**config.mk**
```make
export PLATFORM = ihp-sg13g2
export DESIGN_NAME = fetch_unit
export DESIGN_NICKNAME = d
export VERILOG_FILES = /design/src/rtl/fetch_unit_pkg.sv /design/src/rtl/fetch_unit_imem_bank.sv /design/src/rtl/fetch_unit.sv
export SDC_FILE = /design/constraint.sdc
export NUM_CORES = 2
export LEC_CHECK = 0
export ABC_CLOCK_PERIOD_IN_PS = 1750
export BUFFER_PORTS_ARGS = -buffer_cell sg13g2_buf_2
export CORE_MARGIN = 35
export CORE_UTILIZATION = 46
export DETAILED_ROUTE_END_ITERATION = 7
export PLACE_DENSITY = 0.74
export SETUP_SLACK_MARGIN = 0.15
export SKIP_CTS_REPAIR_TIMING = 1
export SLEW_MARGIN = 25
export SYNTH_ARGS = -nofsm -noshare
export SYNTH_HDL_FRONTEND = slang
export SYNTH_HIERARCHICAL = 1
export SYNTH_SLANG_ARGS = --single-unit
```
**constraint.sdc**
```tcl
create_clock -name CLK -period 1.75 [get_ports CLK]
set_input_delay 0.2625 -clock CLK [delete_from_list [all_inputs] [get_ports CLK]]
set_output_delay 0.2625 -clock CLK [all_outputs]
set_load 0.01 [all_outputs]
```
**src/rtl/fetch_unit_pkg.sv**
```systemverilog
// Shared fetch front-end types: FSM state encoding and the canonical NOP.
package fetch_pack;

  typedef enum logic [2:0] {
    IDLE   = 3'd0,
    RUN    = 3'd1,
    SQUASH = 3'd2,
    DRAIN  = 3'd3,
    DONE   = 3'd4
  } fetch_state_t;

  localparam logic [31:0] NOP_INST = 32'h00000013;

endpackage

```
**src/rtl/fetch_unit_imem_bank.sv**
```systemverilog
// Instruction memory: one synchronous write port, one combinational read port.
module imem_bank
  import fetch_pack::*;
#(
  parameter int XLEN       = 32,
  parameter int IMEM_DEPTH = 64
) (
  input  logic                          CLK,
  input  logic                          WE,
  input  logic [$clog2(IMEM_DEPTH)-1:0] WADDR,
  input  logic [XLEN-1:0]               WDATA,
  input  logic [$clog2(IMEM_DEPTH):0]   RADDR,
  output logic [XLEN-1:0]               RDATA
);

  localparam int AW = $clog2(IMEM_DEPTH);

  logic [XLEN-1:0] mem [IMEM_DEPTH];

  always_ff @(posedge CLK) begin
    if (WE && (32'(WADDR) < 32'(IMEM_DEPTH)))
      mem[WADDR] <= WDATA;
  end

  // The read index is one bit wider than the array; anything past the end reads as NOP.
  assign RDATA = (32'(RADDR) < 32'(IMEM_DEPTH)) ? mem[RADDR[AW-1:0]] : XLEN'(NOP_INST);

endmodule

```
**src/rtl/fetch_unit.sv**
```systemverilog
// Instruction-fetch front end: loadable imem, PC, redirect squash and end-of-program drain.
module fetch_unit
  import fetch_pack::*;
#(
  parameter int XLEN           = 32,
  parameter int IMEM_DEPTH     = 64,
  parameter int PC_W           = $clog2(IMEM_DEPTH),
  parameter int BRANCH_PENALTY = 2,
  parameter int DRAIN_CYCLES   = 2
) (
  input  logic            CLK,
  input  logic            RST,
  input  logic            LOAD_EN,
  input  logic [PC_W-1:0] LOAD_ADDR,
  input  logic [XLEN-1:0] LOAD_DATA,
  input  logic            START,
  input  logic [PC_W-1:0] LAST_PC,
  input  logic            STALL,
  input  logic            REDIRECT,
  input  logic [PC_W-1:0] REDIRECT_PC,
  output logic [XLEN-1:0] INST,
  output logic [PC_W-1:0] INST_PC,
  output logic            INST_VALID,
  output logic            BUSY,
  output logic            COMPLETED,
  output logic [31:0]     FETCH_COUNT
);

  localparam int CNT_MAX = (BRANCH_PENALTY > DRAIN_CYCLES) ? BRANCH_PENALTY : DRAIN_CYCLES;
  localparam int CNT_W   = $clog2(CNT_MAX + 1);
  localparam logic [PC_W-1:0] MAX_IDX = PC_W'(IMEM_DEPTH - 1);

  fetch_state_t     state;
  logic [PC_W:0]    pc;
  logic [PC_W-1:0]  last_pc;
  logic [CNT_W-1:0] sq_cnt;
  logic [CNT_W-1:0] dr_cnt;
  logic [XLEN-1:0]  rd_data;
  logic             idle_like;
  logic             load_we;
  logic             fetch_ok;
  logic [PC_W-1:0]  last_clamp;

  assign idle_like  = (state == IDLE) || (state == DONE);
  assign load_we    = LOAD_EN && idle_like && !RST;
  assign fetch_ok   = (pc <= {1'b0, last_pc});
  assign last_clamp = (32'(LAST_PC) > 32'(IMEM_DEPTH - 1)) ? MAX_IDX : LAST_PC;
  assign BUSY       = (state == RUN) || (state == SQUASH) || (state == DRAIN);

  imem_bank #(.XLEN(XLEN), .IMEM_DEPTH(IMEM_DEPTH)) u_imem (
    .CLK   (CLK),
    .WE    (load_we),
    .WADDR (LOAD_ADDR),
    .WDATA (LOAD_DATA),
    .RADDR (pc),
    .RDATA (rd_data)
  );

  always_ff @(posedge CLK) begin
    if (RST) begin
      state       <= IDLE;
      pc          <= '0;
      last_pc     <= '0;
      sq_cnt      <= '0;
      dr_cnt      <= '0;
      INST        <= XLEN'(NOP_INST);
      INST_PC     <= '0;
      INST_VALID  <= 1'b0;
      COMPLETED   <= 1'b0;
      FETCH_COUNT <= '0;
    end else if (REDIRECT && BUSY) begin
      // Redirect beats STALL and restarts any squash or drain already in progress.
      INST       <= XLEN'(NOP_INST);
      INST_VALID <= 1'b0;
      pc         <= {1'b0, REDIRECT_PC};
      sq_cnt     <= CNT_W'(BRANCH_PENALTY - 1);
      state      <= (BRANCH_PENALTY == 1) ? RUN : SQUASH;
    end else begin
      case (state)
        IDLE, DONE: begin
          INST       <= XLEN'(NOP_INST);
          INST_VALID <= 1'b0;
          if (START) begin
            pc          <= '0;
            last_pc     <= last_clamp;
            FETCH_COUNT <= '0;
            COMPLETED   <= 1'b0;
            state       <= RUN;
          end
        end
        RUN: begin
          if (!STALL) begin
            if (fetch_ok) begin
              INST       <= rd_data;
              INST_PC    <= pc[PC_W-1:0];
              INST_VALID <= 1'b1;
              pc         <= pc + (PC_W+1)'(1);
              if (FETCH_COUNT != '1) FETCH_COUNT <= FETCH_COUNT + 32'd1;
            end else begin
              INST       <= XLEN'(NOP_INST);
              INST_VALID <= 1'b0;
              dr_cnt     <= CNT_W'(DRAIN_CYCLES);
              state      <= DRAIN;
            end
          end
        end
        SQUASH: begin
          INST       <= XLEN'(NOP_INST);
          INST_VALID <= 1'b0;
          // Leaving on the edge the count reaches zero gives exactly BRANCH_PENALTY bubbles.
          if (sq_cnt <= CNT_W'(1)) begin
            sq_cnt <= '0;
            state  <= RUN;
          end else begin
            sq_cnt <= sq_cnt - CNT_W'(1);
          end
        end
        DRAIN: begin
          INST       <= XLEN'(NOP_INST);
          INST_VALID <= 1'b0;
          if (dr_cnt <= CNT_W'(1)) begin
            dr_cnt    <= '0;
            COMPLETED <= 1'b1;
            state     <= DONE;
          end else begin
            dr_cnt <= dr_cnt - CNT_W'(1);
          end
        end
        default: state <= IDLE;
      endcase
    end
  end

endmodule

```
# Yosys cells after proc, flatten, opt, wreduce, memory -nomap -nowiden

Memory sizes are Yosys's and may differ from the RTL's. A register that Yosys moved wholly into a read port is not among the register bits.
Cells that the tools add are included.

Register bits after elaboration: 92
Output and inout port bits: 73
Memories kept: 1
Logic and storage cells: 107
Input bits: 56
Bits in writable memories: 2,048

Memory list:

| memory     | depth | bits a word | rd ports | clocked after memory_dff | wr ports | line                       | text |
|---|---|---|---|---|---|---|---|
| u_imem.mem | 64    | 32          | 1        | 1                        | 1        | fetch_unit_imem_bank.sv:18 | `logic [XLEN-1:0] mem [IMEM_DEPTH];` |

Reduce and logical (&&, ||, !) cells: 27
Add/subtract/negate cells: 4
Bitwise logic cells: 2
Equal/unequal tests: 18
Mux-type cells: 38
$lt $le $gt $ge: 4

Operators with widths:

| kind                    | count |
|---|---|
| $mux W32                | 7 |
| $pmux W32 S2            | 2 |
| $add A32 B1 Y32 const B | 1 |
| $ne A32 B32 Y1 const B  | 1 |
| $mux W7                 | 3 |
| $reduce_and A4 Y1       | 5 |
| $mux W6                 | 3 |
| $mux W3                 | 5 |
| $pmux W7 S2             | 1 |
| $pmux W3 S4             | 1 |
| $mux W2                 | 5 |
| $reduce_and A5 Y1       | 2 |
| $reduce_bool A2 Y1      | 5 |
| $ne A3 B2 Y1 const B    | 3 |
| $mux W1                 | 8 |
| $ne A2 B2 Y1 const B    | 4 |
| $add A7 B1 Y7 const B   | 1 |
| $le A7 B6 Y1            | 1 |
| $lt A7 B7 Y1 const B    | 1 |
| $eq A3 B2 Y1 const B    | 2 |
| $ne A2 B1 Y1 const B    | 3 |
| $ne A3 B1 Y1 const B    | 2 |
| $reduce_and A6 Y1       | 1 |
| $le A2 B1 Y1 const B    | 2 |
| other kinds (16)        | 24 |

# Depth between registers and ports, before layout

Word-level depth: 8
Depth in mapped cells: 13
Depth with buffers taken out: 8

# By module

Netlist, hierarchy kept.

Modules (own cells, without submodules):

| module     | cells each | sequential area each (sq um) | times used | area an instance (sq um) |
|---|---|---|---|---|
| imem_bank  | 6,109      | 100,329.1                    | 1          | 178,368.2 |
| fetch_unit | 712        | 4,507.0                      | 1          | 10,283.7 |

# Worst setup path before layout

No wires, ideal clock.

Path type: input to register
From: in RST
To: mem u_imem.mem[22][13]
Required time: 1,632 ps
Arrival: 1,649 ps
Path buffers: 6
Stages on the path: 12
Setup time: 118 ps
Setup slack: -17 ps
Cell sequence: buf_1 > inv_1 > buf_1 > and3_1 > buf_8 > nor2b_2 > nand3_1 > buf_8 > nand2b_2 > buf_8 > buf_16 > mux2_1

Longest elaborated chain between the ends: 4

RTL lines:

| item                          | line                       | text |
|---|---|---|
| start: declaration            | fetch_unit.sv:12           | `input logic RST,` |
| $logic_not A1 Y1              | fetch_unit.sv:45           | `assign load_we = LOAD_EN && idle_like && !RST;` |
| $logic_and A1 B1 Y1           | fetch_unit.sv:45           |  |
| net load_we                   | fetch_unit.sv:40           | `logic load_we;` |
| $mux W1                       | fetch_unit_imem_bank.sv:21 | `if (WE && (32'(WADDR) < 32'(IMEM_DEPTH)))` |
| $mux W1 (implied by the code) | fetch_unit_imem_bank.sv:22 | `mem[WADDR] <= WDATA;` |
| end: declaration              | fetch_unit_imem_bank.sv:18 |  |

The timed path passes the listed nets, and every way through them passes these cells.

# Worst setup path after layout

From: reg pc[2]
To: reg INST[22]

Longest elaborated chain between the ends: 5
Elaborated cells between the ends (all ways): 6
Those cells by class: 2 x order compare; 4 x mux

RTL lines:

| item                     | line                       | text |
|---|---|---|
| start: declaration       | fetch_unit.sv:34           | `logic [PC_W:0] pc;` |
| start signal: assignment | fetch_unit.sv:75           | `pc <= {1'b0, REDIRECT_PC};` |
| start signal: assignment | fetch_unit.sv:97           | `pc <= pc + (PC_W+1)'(1);` |
| $lt A7 B7 Y1             | fetch_unit_imem_bank.sv:26 | `assign RDATA = (32'(RADDR) < 32'(IMEM_DEPTH)) ? mem[RADDR[AW-1:0]] : XLEN'(NOP_INST);` |
| $mux W32                 | fetch_unit_imem_bank.sv:26 |  |
| net rd_data[22]          | fetch_unit.sv:38           | `logic [XLEN-1:0] rd_data;` |
| $mux W32                 | fetch_unit.sv:93           | `if (fetch_ok) begin` |
| $mux W32                 | fetch_unit.sv:92           | `if (!STALL) begin` |
| $pmux W32 S2             | fetch_unit.sv:79           | `case (state)` |
| end signal: assignment   | fetch_unit.sv:81           | `INST <= XLEN'(NOP_INST);` |
| end signal: assignment   | fetch_unit.sv:94           | `INST <= rd_data;` |
| end signal: assignment   | fetch_unit.sv:100          | `INST <= XLEN'(NOP_INST);` |
| end: declaration         | fetch_unit.sv:21           | `output logic [XLEN-1:0] INST,` |

The timed path passes the listed nets, and every way through them passes these cells. The select of a mux whose other input is x is not followed.
A chain may end at the register's enable or synchronous reset.

==> results.py <==
metrics = {
    "sta": {
        "skew_ps": 20.78,
        "max_freq_mhz": 516.4,
        "tightest_slew_ps": 469.1,
        "setup_ws_ps": -186.6,
        "finalSetupTns_ps": -1881,
        "rsz0062_at_grt": "yes",
        "drv_fanout": 1,
        "layout_min_cycle_time_ps": 1937,
        "finalSetupViolCount": 33,
        "slew_viol_final": 0,
        "slew_headroom_pct": 81.29,
        "finalCritPeriodShare_pct": 110.7,
        "hold_violations": 0,
    },
    "flow_run": {
        "drv_cap": 0,
    },
    "critical_path": {
        "reg2reg_from": "pc[2]",
        "slowest_stage": "o21ai_1",
        "rr_endpoint": "INST[22]",
        "crit_arrival_ps": 2280,
        "cp_max_fo": 6,
        "cp.depth": 12,
        "path_class": "flop to flop",
        "path_buf_inv": 4,
        "crit_end": "INST[22]",
        "worstPathCellList": "buf_8 -> buf_16 -> buf_8 -> mux4_1 -> mux2_1 -> nor2_1 -> a21oi_1 -> buf_4 -> o21ai_1 -> nand3_1 -> nand3_1 -> a21oi_1",
        "worstPathRequired_ps": 2090,
        "cpPeakStageDelay_ps": 380,
        "cp-start-kind": "flop",
        "startpoint": "pc[2]",
        "worstRegToRegCells": 12,
        "crit_family": "compound AO/OA/AOI/OAI gates",
        "worstSetupEndpointType": "flop",
        "r2r_setup_slack_ps": -190,
    },
    "drt": {
        "detail-route-antenna-nets": 0,
        "vias": 66240,
        "via_per_inst": 6.436,
        "wl_um": 449400,
        "wire_per_inst_um": 43.67,
        "drc": 0,
        "drt_iter0_markers": 4190,
        "drtPass1Iterations": 5,
    },
    "final_layout": {
        "finalNetCount": 10310,
        "final_cell_mix": "tiehi, dfrbpq_1, mux2_1",
        "synthToLayoutAreaGrowth_pct": 23.67,
        "final_common_cell": "tiehi",
        "nFillCells": 19010,
        "drive_gt1_share_pct": 14.99,
    },
    "placed_design": {
        "place_congestion": 0.5071,
        "numPortBuffers": 128,
        "dp.final_hpwl_um": 339800,
        "pre_cts_slack_ps": -686.4,
    },
    "worst_hold_path": {
        "hold_depth": 2,
        "hold_class": "input port to flop",
    },
    "cts": {
        "htreeDepth": 6,
        "clockBufferDepth": 4,
        "numCtsBuffers": 349,
        "cts_sinks": 2140,
        "clkLatencyLatePin_ps": 470,
        "cts_tree": "done",
        "clkTransAtPathRegs_ps": 20,
        "cts-root-buf": "buf_16",
    },
    "synth": {
        "yosys_warnings": 4,
        "syn_area_um2": 188700,
        "synth-compound-area-share_pct": 2.291,
        "synth_cell_types": 41,
        "syn_inst": 6821,
        "muxShareOfSynthArea_pct": 30.93,
        "synth_comb_area_leader": "multiplexers",
        "synthSimpleGateAreaFrac_pct": 3.706,
        "ys_ff_latch": 2140,
        "synth_seq_area_share_pct": 55.57,
        "avgSynthCellArea_um2": 27.66,
        "synth_xor_xnor_area_share_pct": 0.02308,
    },
    "global_routing": {
        "grt_max_degree": 17,
        "grt_pass1_vias": 69240,
        "antenna_found_initial": 10,
        "overflow": 0,
        "grt_first_pass_wirelength_um": 625800,
        "gr-usage-all-layers_pct": 11.02,
    },
    "floorplanning": {
        "core_um2": 406600,
        "ios": 129,
        "die_h_um": 710.4,
        "die_w_um": 710.4,
        "die-area_um2": 504700,
        "initial_utilization_pct": 46.39,
        "num_rows": 168,
        "nWellTaps": 0,
    },
    "pwr": {
        "switchingPower_mw": 27.21,
        "power_mw": 145.1,
        "ir_drop_mv": 12.98,
        "p_seq_share_pct": 51.9,
        "p_int_mw": 117.9,
        "switching_share_pct": 18.75,
        "p_leak_nw": 12880,
        "power_frac_clock_pct": 33.0,
        "comb_power_share_pct": 15.2,
        "cellPowerDensity_nw_per_um2": 622.0,
    },
    "run_status": {
        "status": "finished, violations left",
        "violations": "max-fanout violations, negative setup slack",
    },
}
-- per-stage QoR --
stage                     instance area, µm²  hold WS, ps  util (%)  instances
after floorplan                       204200        265.5         -       8959
after global placement                211900        279.2     52.11       9786
after detailed placement              211900        285.2     52.12       9789
after CTS                             229400       -197.1     56.42      10180
after global routing                  233300        12.48     57.37      10290
final                                 233300        130.3     57.38      10290
-- kinds of logic (layout without fill, tap and decap cells) --
| group | after synthesis | after routing |
|---|---|---|
| multiplexers | 2625 | 2625 |
| flip-flops | 2140 | 2140 |
| buffers and inverters | 845 | 2173 |
| AND/OR/NAND/NOR | 778 | 778 |
| AO/OA/AOI/OAI | 428 | 428 |
| XOR/XNOR | 3 | 3 |
| other | 2 | 2144 |
-- cells in the mapped netlist, drive strengths merged --
cell	count	area (µm²)
a22oi	57	618.4
or3	1	12.70
and2	27	244.9
mux4	537	20460
or4	10	145.2
nor4	33	402.8
buf	809	13900
nand3	103	934.4
inv	36	203.2
dfrbpq	2140	104800
nand2	166	1234
nand4	43	468.1
mux2	2088	37880
and4	9	130.6
a21oi	131	1199
nor2b	33	317.5
nand2b	134	1232
a21o	18	228.6
o21ai	174	1579
a221oi	48	696.7
nand3b	9	114.3
and3	7	88.91
nor3	47	448.2
xnor2	3	43.55
or2	9	81.65
nor2	147	1136
tiehi	2	14.52
-- state kept, by name, indices dropped and copies added, names as in the netlist --
name	cells
INST	32
COMPLETED	1
state	3
u_imem/mem	2048
FETCH_COUNT	32
last_pc	6
INST_PC	6
dr_cnt	2
sq_cnt	2
INST_VALID	1
pc	7
-- power groups by stage --
stage	clock network [mW]	logic [mW]	registers, mW
CTS	47.6	20.5	75.2
detailed placement	0	20.3	75.7
global route	49.4	23.1	75.5
global placement	0	20.1	75.5
floorplan	0	14.9	74.9
finish	47.9	22.0	75.3
-- worst register-to-register path, delay by kind of cell (launching register included) --
| family | cells | stage delay, ps |
|---|---|---|
| AO/OA/AOI/OAI | 3 | 520 |
| buffers and inverters | 4 | 410 |
| multiplexers | 2 | 380 |
| AND/OR/NAND/NOR | 3 | 300 |
| flip-flops | 1 | 240 |
-- how the worst min path moves through the flow --
stage | start | to | slack (ps)
global placement | sq_cnt[1] | sq_cnt[1] | 280
detailed placement | INST[5] | INST[5] | 290
CTS | LAST_PC[0] | last_pc[0] | -200
finish | LOAD_DATA[7] | u_imem/mem[3][7] | 130
floorplan | sq_cnt[1] | sq_cnt[1] | 270
global route | LOAD_DATA[25] | u_imem/mem[59][25] | 10
-- layout make-up --
| type | instances | area [µm²] | area share, % |
|---|---|---|---|
| sequential | 2140 | 104800 | 44.94 |
| multi-input combinational | 3834 | 70080 | 30.04 |
| timing repair buffer | 1751 | 25140 | 10.77 |
| clock buffer | 385 | 17460 | 7.485 |
| tie | 2140 | 15530 | 6.657 |
| inverter | 36 | 221.4 | 0.09488 |
| antenna | 4 | 21.77 | 0.009332 |
| clock inverter | 1 | 10.89 | 0.004666 |
-- routing by layer --
metal	vias to the layer above	share of wire [%]	wire (µm)	global-route usage, %
Metal1	32130	-	-	-
Metal2	32180	51	228900	26.15
Metal3	1890	45	202300	18.16
Metal4	41	4.0	17830	0.4421
Metal5	-	0.092	413	0.01923
Note: power is estimated with default switching activity, not from simulation.
